### config.mk
export PLATFORM = ihp-sg13g2
export DESIGN_NAME = id_operand_stage
export DESIGN_NICKNAME = d
export VERILOG_FILES = /design/src/rtl/id_operand_stage_pkg.sv /design/src/rtl/reg_file_32x32.sv /design/src/rtl/id_operand_stage.sv
export SDC_FILE = /design/constraint.sdc
export NUM_CORES = 2
export LEC_CHECK = 0
export BUFFER_PORTS_ARGS = -buffer_cell sg13g2_buf_2
export CORE_ASPECT_RATIO = 1.2
export CORE_MARGIN = 22
export CORE_UTILIZATION = 24
export CTS_BUF_LIST = sg13g2_buf_16
export CTS_CLUSTER_DIAMETER = 120
export DETAILED_ROUTE_END_ITERATION = 12
export SYNTH_ARGS = -nofsm -noshare
export SYNTH_HDL_FRONTEND = slang
export SYNTH_HIERARCHICAL = 1
export SYNTH_SLANG_ARGS = --single-unit
### constraint.sdc
create_clock -name clk -period 1.4 [get_ports clk]
set_input_delay 0.07 -clock clk [delete_from_list [all_inputs] [get_ports clk]]
set_output_delay 0.07 -clock clk [all_outputs]
set_load 0.1 [all_outputs]
### src/rtl/id_operand_stage_pkg.sv
// Shared decode constants, ALU op codes and the ID/EX bundle.
// Imported by id_operand_stage, reg_file_32x32 and the ALU.
package id_operand_stage_pkg;

  localparam logic [5:0] OPC_RTYPE = 6'h00;
  localparam logic [5:0] OPC_BEQ   = 6'h04;
  localparam logic [5:0] OPC_ADDI  = 6'h08;
  localparam logic [5:0] OPC_LW    = 6'h23;
  localparam logic [5:0] OPC_SW    = 6'h2B;

  localparam logic [5:0] F_ADD = 6'h20;
  localparam logic [5:0] F_SUB = 6'h22;
  localparam logic [5:0] F_AND = 6'h24;
  localparam logic [5:0] F_OR  = 6'h25;
  localparam logic [5:0] F_SLT = 6'h2A;

  localparam logic [2:0] OP_AND = 3'b000;
  localparam logic [2:0] OP_OR  = 3'b001;
  localparam logic [2:0] OP_ADD = 3'b010;
  localparam logic [2:0] OP_SUB = 3'b110;
  localparam logic [2:0] OP_SLT = 3'b111;

  typedef struct packed {
    logic        valid;
    logic [31:0] a;
    logic [31:0] b;
    logic [2:0]  op;
    logic [4:0]  rd;
    logic        regwrite;
    logic        memrd;
    logic        memwr;
    logic [31:0] store;
    logic        illegal;
  } id_ex_t;

endpackage

### src/rtl/reg_file_32x32.sv
// 32x32 register file: 2 async read ports, 1 sync write port.
// Ports: clk, rst_n, i_we/i_waddr/i_wdata, i_ra1/i_ra2, o_rd1/o_rd2.
module reg_file_32x32
  import id_operand_stage_pkg::*;
(
  input  logic        clk,
  input  logic        rst_n,
  input  logic        i_we,
  input  logic [4:0]  i_waddr,
  input  logic [31:0] i_wdata,
  input  logic [4:0]  i_ra1,
  input  logic [4:0]  i_ra2,
  output logic [31:0] o_rd1,
  output logic [31:0] o_rd2
);

  logic [31:0] r_mem [0:31];

  always_ff @(posedge clk or negedge rst_n) begin
    if (!rst_n) begin
      for (int i = 0; i < 32; i++)
        r_mem[i] <= '0;
    end else if (i_we && (i_waddr != 5'd0)) begin
      r_mem[i_waddr] <= i_wdata;
    end
  end

  assign o_rd1 = (i_ra1 == 5'd0) ? '0 : r_mem[i_ra1];
  assign o_rd2 = (i_ra2 == 5'd0) ? '0 : r_mem[i_ra2];

endmodule

### src/rtl/id_operand_stage.sv
// Decode + operand fetch with forwarding; drives the ID/EX register.
// Ports: clk, rst_n, ins/ins_valid, stall, flush, wb_*, fwd_*, ex_*.
module id_operand_stage
  import id_operand_stage_pkg::*;
(
  input  logic        clk,
  input  logic        rst_n,
  input  logic [31:0] ins,
  input  logic        ins_valid,
  input  logic        stall,
  input  logic        flush,
  input  logic        wb_en,
  input  logic [4:0]  wb_addr,
  input  logic [31:0] wb_data,
  input  logic        fwd_en,
  input  logic [4:0]  fwd_addr,
  input  logic [31:0] fwd_data,
  output logic        ex_valid,
  output logic [31:0] ex_a,
  output logic [31:0] ex_b,
  output logic [2:0]  ex_op,
  output logic [4:0]  ex_rd,
  output logic        ex_regwrite,
  output logic        ex_memrd,
  output logic        ex_memwr,
  output logic [31:0] ex_store,
  output logic        ex_illegal
);

  logic [5:0]  w_opc;
  logic [5:0]  w_funct;
  logic [4:0]  w_rs;
  logic [4:0]  w_rt;
  logic [4:0]  w_rdf;
  logic [31:0] w_imm;
  logic [31:0] w_rf1;
  logic [31:0] w_rf2;
  logic [31:0] w_rs_val;
  logic [31:0] w_rt_val;
  logic [2:0]  w_op;
  logic [31:0] w_b;
  logic [4:0]  w_dst;
  logic        w_regwr;
  logic        w_memrd;
  logic        w_memwr;
  logic        w_ill;
  id_ex_t      w_d;
  id_ex_t      r_q;

  assign w_opc   = ins[31:26];
  assign w_rs    = ins[25:21];
  assign w_rt    = ins[20:16];
  assign w_rdf   = ins[15:11];
  assign w_funct = ins[5:0];
  assign w_imm   = {{16{ins[15]}}, ins[15:0]};

  reg_file_32x32 u_rf (
    .clk     (clk),
    .rst_n   (rst_n),
    .i_we    (wb_en),
    .i_waddr (wb_addr),
    .i_wdata (wb_data),
    .i_ra1   (w_rs),
    .i_ra2   (w_rt),
    .o_rd1   (w_rf1),
    .o_rd2   (w_rf2)
  );

  // EX/MEM is younger than WB, so it wins.
  always_comb begin
    w_rs_val = w_rf1;
    if (w_rs == 5'd0)
      w_rs_val = '0;
    else if (fwd_en && (fwd_addr == w_rs))
      w_rs_val = fwd_data;
    else if (wb_en && (wb_addr == w_rs))
      w_rs_val = wb_data;
  end

  always_comb begin
    w_rt_val = w_rf2;
    if (w_rt == 5'd0)
      w_rt_val = '0;
    else if (fwd_en && (fwd_addr == w_rt))
      w_rt_val = fwd_data;
    else if (wb_en && (wb_addr == w_rt))
      w_rt_val = wb_data;
  end

  always_comb begin
    w_op    = OP_ADD;
    w_b     = w_rt_val;
    w_dst   = 5'd0;
    w_regwr = 1'b0;
    w_memrd = 1'b0;
    w_memwr = 1'b0;
    w_ill   = 1'b0;
    unique case (1'b1)
      (w_opc == OPC_RTYPE): begin
        w_dst   = w_rdf;
        w_regwr = 1'b1;
        unique case (1'b1)
          (w_funct == F_ADD): w_op = OP_ADD;
          (w_funct == F_SUB): w_op = OP_SUB;
          (w_funct == F_AND): w_op = OP_AND;
          (w_funct == F_OR):  w_op = OP_OR;
          (w_funct == F_SLT): w_op = OP_SLT;
          default: begin
            w_ill   = 1'b1;
            w_regwr = 1'b0;
          end
        endcase
      end
      (w_opc == OPC_ADDI): begin
        w_b     = w_imm;
        w_dst   = w_rt;
        w_regwr = 1'b1;
      end
      (w_opc == OPC_LW): begin
        w_b     = w_imm;
        w_dst   = w_rt;
        w_regwr = 1'b1;
        w_memrd = 1'b1;
      end
      (w_opc == OPC_SW): begin
        w_b     = w_imm;
        w_memwr = 1'b1;
      end
      (w_opc == OPC_BEQ): begin
        w_op = OP_SUB;
      end
      default: begin
        w_ill = 1'b1;
      end
    endcase
    if (w_dst == 5'd0)
      w_regwr = 1'b0;
  end

  always_comb begin
    w_d          = '0;
    w_d.valid    = ins_valid;
    w_d.a        = w_rs_val;
    w_d.b        = w_b;
    w_d.op       = w_op;
    w_d.rd       = w_dst;
    w_d.store    = w_rt_val;
    w_d.regwrite = ins_valid & w_regwr;
    w_d.memrd    = ins_valid & w_memrd;
    w_d.memwr    = ins_valid & w_memwr;
    w_d.illegal  = ins_valid & w_ill;
  end

  // Flush only kills control; data fields simply hold.
  always_ff @(posedge clk or negedge rst_n) begin
    if (!rst_n) begin
      r_q <= '0;
    end else if (flush) begin
      r_q.valid    <= 1'b0;
      r_q.regwrite <= 1'b0;
      r_q.memrd    <= 1'b0;
      r_q.memwr    <= 1'b0;
      r_q.illegal  <= 1'b0;
    end else if (!stall) begin
      r_q <= w_d;
    end
  end

  assign ex_valid    = r_q.valid;
  assign ex_a        = r_q.a;
  assign ex_b        = r_q.b;
  assign ex_op       = r_q.op;
  assign ex_rd       = r_q.rd;
  assign ex_regwrite = r_q.regwrite;
  assign ex_memrd    = r_q.memrd;
  assign ex_memwr    = r_q.memwr;
  assign ex_store    = r_q.store;
  assign ex_illegal  = r_q.illegal;

endmodule
Yosys cells after proc, flatten, opt, wreduce, memory -nomap -nowiden

Cells that the tools add are included.

Word-level logic and storage cells: 115
Bits in read-only memories: 0
Memory bits (writable): 0
Output and inout port bits: 109
Memories kept: 0
Input bits: 113
Flip-flop bits (word level): 1133
Bits in latches: 0

Reduce and logical (&&, ||, !) cells: 16
Eq/ne operators: 14
Divide/modulo/power cells: 0
Multiplexer cells: 30
Shifts and indexed selects: 0
Bitwise operators: 9
Magnitude comparators: 4
$mul: 0
Add/sub/neg operators: 0

Operators by type and width:

| kind                                                | number |
|---|---|
| bitwise mux 1024 bit                                | 1 |
| 2-to-1 mux 32 bit                                   | 12 |
| binary-select mux 32 bit (select 5 bit)             | 2 |
| demux 32 bit (select 5 bit)                         | 1 |
| 2-to-1 mux 109 bit                                  | 1 |
| equality test 6 bit, second input constant          | 7 |
| equality test 5 bit                                 | 4 |
| >= comparator 6 bit, second input constant          | 3 |
| NOT 5 -> 6 bit                                      | 3 |
| zero test 5 bit                                     | 3 |
| one-hot mux 3 bit (4 select lines)                  | 1 |
| one-hot mux 5 bit (2 select lines)                  | 1 |
| 2-to-1 mux 1 bit                                    | 7 |
| equality test 6 x 3 -> 1 bit, second input constant | 1 |
| equality test 6 x 4 -> 1 bit, second input constant | 1 |
| logical AND 1 bit                                   | 6 |
| zero test 6 bit                                     | 1 |
| < comparator 6 x 1 -> 1 bit, second input constant  | 1 |
| one-hot mux 3 bit (2 select lines)                  | 1 |
| nonzero test 5 bit                                  | 1 |
| OR reduction 5 bit                                  | 1 |
| bitwise AND 1 bit                                   | 4 |
| one-hot mux 1 bit (2 select lines)                  | 2 |
| OR reduction 4 bit                                  | 1 |
| other kinds (6)                                     | 7 |

Longest topological paths before layout

Word-level depth: 10
Gate-level depth with buffers: 11
Depth with buffers taken out: 7

Hierarchy

The synthesis kept the hierarchy.

By module, submodules not included:

| module           | cells an instance | area an instance (µm²) | sequential area each (µm²) | instances |
|---|---|---|---|---|
| reg_file_32x32   | 3778              | 101048.5               | 48596.9                    | 1 |
| id_operand_stage | 745               | 11787.2                | 5339.8                     | 1 |

Worst setup path after synthesis

Ideal clock, no wire load.

Kind: input-to-reg
Start point: input ins[18]
End point: register r_q (netlist bit ex_b[31])
Arrival time: 1122 ps
Required time: 1273 ps
Path slack: 151 ps
Stages: 9
Cells stage by stage: buf_8 -> buf_8 -> buf_4 -> mux4_1 -> mux2_1 -> a22oi_1 -> nand2_1 -> a221oi_1 -> o21ai_1

Cells in the longest elaborated chain, start to end: 8
Elaborated cells on any way between the ends: 13

Ends and longest elaborated chain:

| element                                               | line                    | text |
|---|---|---|
| from (decl)                                           | id_operand_stage.sv:8   | `input logic [31:0] ins,` |
| NOT 5 -> 6 bit (not written as such)                  | reg_file_32x32.sv:29    | `assign o_rd2 = (i_ra2 == 5'd0) ? '0 : r_mem[i_ra2];` |
| binary-select mux 32 bit (select 5 bit)               | reg_file_32x32.sv:29    |  |
| 2-to-1 mux 32 bit (not written as such) (2 in series) | reg_file_32x32.sv:29    |  |
| via w_rf2[31]                                         | id_operand_stage.sv:37  | `logic [31:0] w_rf2;` |
| 2-to-1 mux 32 bit                                     | id_operand_stage.sv:86  | `else if (wb_en && (wb_addr == w_rt))` |
| 2-to-1 mux 32 bit                                     | id_operand_stage.sv:84  | `else if (fwd_en && (fwd_addr == w_rt))` |
| 2-to-1 mux 32 bit                                     | id_operand_stage.sv:82  | `if (w_rt == 5'd0)` |
| 2-to-1 mux 32 bit                                     | id_operand_stage.sv:98  | `unique case (1'b1)` |
| to (signal assigned)                                  | id_operand_stage.sv:165 | `r_q <= w_d;` |
| to (decl)                                             | id_operand_stage.sv:48  | `id_ex_t r_q;` |

The timed path passes the listed nets, and every way through them passes these cells. The select of a mux whose other input is x is not followed.
A chain may end at the register's enable or synchronous reset.

Worst setup path after layout

Start point: input wb_addr[4]
End point: register u_rf/r_mem[153] (netlist bit)

Cells in the longest elaborated chain, start to end: 6
Elaborated cells on any way between the ends: 9

Ends and longest elaborated chain:

| element                                                                                  | line                   | text |
|---|---|---|
| from (decl)                                                                              | id_operand_stage.sv:13 | `input logic [4:0] wb_addr,` |
| NOT 5 -> 6 bit (not written as such)                                                     | reg_file_32x32.sv:24   | `r_mem[i_waddr] <= i_wdata;` |
| >= comparator 6 bit (not written as such) or < comparator 6 x 1 -> 1 bit (tied branches) | reg_file_32x32.sv:24   |  |
| logical AND 1 bit (not written as such)                                                  | reg_file_32x32.sv:24   |  |
| 2-to-1 mux 32 bit (not written as such)                                                  | reg_file_32x32.sv:24   |  |
| demux 32 bit (select 5 bit)                                                              | reg_file_32x32.sv:24   |  |
| bitwise mux 1024 bit                                                                     | reg_file_32x32.sv:24   |  |
| to (signal, indexed assignment)                                                          | reg_file_32x32.sv:24   |  |
| to (decl)                                                                                | reg_file_32x32.sv:17   | `logic [31:0] r_mem [0:31];` |

Parallel ways exist; a longest one is shown, timed or not.

==> metrics <==
cell count after placement=5654; CTS Sinks=1101; TritonRoute pass-1 iters=6; gr usage total=7.41%; die height=795 microns; Clk Latency, worst-skew pair=0.45 ns; CTS HTree Levels=5; Synth Register Bits=1101; WS Path Type=primary input to flop; GR Layer Usage Metal4=0.755%; initial antenna violation count=13; first-pass GRT wire length=439 mm; fraction of layout cells with a size suffix above 1=22.2%; Leak=22000 nW; Worst-path clk slew=0.03 ns; Crit path required time=1.70 ns; Worst Tran Pin Value=0.444 ns; CP arrival=1.78 ns; Crit. End Element=flop; Slew Viols, Final=0; Max Clk Rate=677 MHz; sequential group share of total power=52.8%; Vias=46600; Switch Pwr=21.9 mW; design area=136000 sq um; fin util=29.1%; Synth area leaders=dfrbpq_1 (48%), mux2_1 (20%), mux4_1 (14%), buf_8 (4.0%), o21ai_1 (2.1%); vias per cell=7.79; vias in the first global route=47000; failing checks=max-fanout violations, negative setup slack; ANT nets after route=0; synthesized area=113000 sq um; Cells after Synth=4523; DRT iter0 DRCs=3663; max-cap violations=0; syn nets=4636; Clk network pwr share=30.2%; clk_skew=0.0365 ns; initial core utilization=24.1%; nets=6090; CP Max Fanout=6; Slew headroom=82.3%; internal cell power=80.2 mW; status=finished with violations; DP Area=125000 sq um; Setup WS post-layout=-0.0777 ns; sw frac=21.5%; Pwr Density=750 nW/um^2; area leader, netlist=dfrbpq_1; combinational power share=17.0%; CTS max path bufs=4; Fin. Hold Viols=0; Wirelength per Cell=53.1 microns; Final TNS setup=-1.18 ns; Synth warnings=4; worst setup path start=wb_addr[4]; RSZ-0062 raised after global routing=yes; Port Buffers=221; dpl hpwl=245 mm; largest net degree at the start of global routing=17; most frequent cells after synthesis=mux2_1 (1239), dfrbpq_1 (1101), mux4_1 (415); Tmin final=1.48 ns; hold path startpoint=ins[20]; GR Util Metal2=17.7%; GRT Metal3 Usage=11.8%; GRT overflow=0; Die Area=533000 sq um; Post-synth top flop=dfrbpq_1; post-synthesis sequential area ratio=47.8%; Most Crowded Layer GR=Metal2; unique cell type count in the Yosys netlist=42; non-filler instance count after layout=5986; antenna cells=0; Synth top area share=47.8%; Total Power=102 mW; CTS tree=done; r2r startpoint=u_rf/r_mem[843]; Area Growth Syn to Fin=20.6%; Top Ports=222; worst vdd ir=39.0 mV; core area=468000 sq um; die width=670 microns; most instantiated library cell after synthesis=mux2_1; n_taps=0; Hold Path Class=primary input to flop; DR DRC count=0; Cell Rows=198; crit start category=primary input; CTS Buf Count=187; Tcrit/Tclk final=106%; WL final=318 mm; CTS root buf=buf_16; routability cong.=0.564; pins over their fanout limit=1; final setup fails=48; average size of a mapped cell=24.9 sq um
-- through the flow --
step	hold slack (ns)	worst slack (ns)
detailed placement	0.227	-0.815
finish	0.111	-0.0777
global placement	0.231	-0.628
global route	0.00692	-0.160
CTS	-0.146	-0.0651
floorplan	0.167	0.151
-- cells by family after synthesis --
| family | count (synthesis) | share of synthesized area (%) |
|---|---|---|
| DFF | 1101 | 47.8 |
| xor gates and xnor gates | 20 | 0.257 |
| AOI/OAI and AO/OA | 609 | 5.76 |
| and+or+nand+nor | 562 | 4.27 |
| muxes | 1655 | 34.0 |
| buffers and inverters | 576 | 7.96 |
-- repair_timing --
action,4_1_cts,5_1_grt
endpoints found under the hold margin,284,4
setup buffers,30,13
resized for setup,60,76
hold buffers,97,4
setup endpoints to repair,59,77
pin swaps,78,86
-- power by group through the flow --
stage	logic (mW)	clock network (mW)	registers, mW
after floorplan	9.46	0	55.2
after global placement	16.5	0	53.8
after detailed placement	16.7	0	54.1
after CTS	17.1	30.7	53.8
after global routing	18.3	31.9	54.4
final	17.3	30.8	54.0
-- flip-flops by register name, indices dropped and copies added, names as in the netlist --
name         flops
u_rf/r_mem     992
ex_rd            5
ex_memwr         1
ex_valid         1
ex_store        32
ex_regwrite      1
ex_memrd         1
ex_op            3
ex_a            32
ex_b            32
ex_illegal       1
-- cells in the final DEF, fill, tap and decap left out, types with 24 or more instances in the layout --
cell type and n:
buf_16 246, nand2_2 30, o21ai_1 260, dlygate4sd3_1 101, nand2b_1 47, dfrbpq_2 76
mux4_1 415, buf_1 728, nor3_1 31, dfrbpq_1 1025, a22oi_1 146, buf_4 166
inv_1 24, a221oi_1 129, nand2_1 182, a21oi_1 68, nor2_1 89, buf_2 472
nand3_1 27, nor2b_1 30, mux2_1 1234, buf_8 297, and2_1 56
-- per-layer routing --
metal   wire length, microns  vias up
Metal1                     -    21400
Metal2                156000    23200
Metal3                141000     1941
Metal4                 20000       59
Metal5                   513        -
-- final timing paths --
check / endpoint / slack (ns) / cells past startpoint
max: u_rf/r_mem[153] / -0.08 / 8
min: ex_rd[4] / 0.11 / 4
max reg2reg: ex_b[11] / -0.04 / 8
min reg2reg: ex_store[18] / 0.28 / 2
max in group asynchronous: u_rf/r_mem[955] / 0.36 / 5
min in group asynchronous: u_rf/r_mem[463] / 0.36 / 2
-- critical path: stages --
cell and delay (ns):
dlygate4sd3_1 0.39, buf_2 0.16, buf_1 0.16, nand3b_1 0.20
nor2_1 0.20, buf_1 0.21, buf_2 0.19, mux2_1 0.19
-- final cells by class --
| class | instances | area (sq um) |
|---|---|---|
| clock buffers | 197 | 8940 |
| clock inverters | 1 | 10.9 |
| fillers | 29500 | 332000 |
| inverters | 28 | 171 |
| multi-input cells | 2846 | 50000 |
| flip-flops and latches | 1101 | 54100 |
| repair buffers | 1813 | 22900 |
Note: power is estimated with default switching activity, not from simulation.
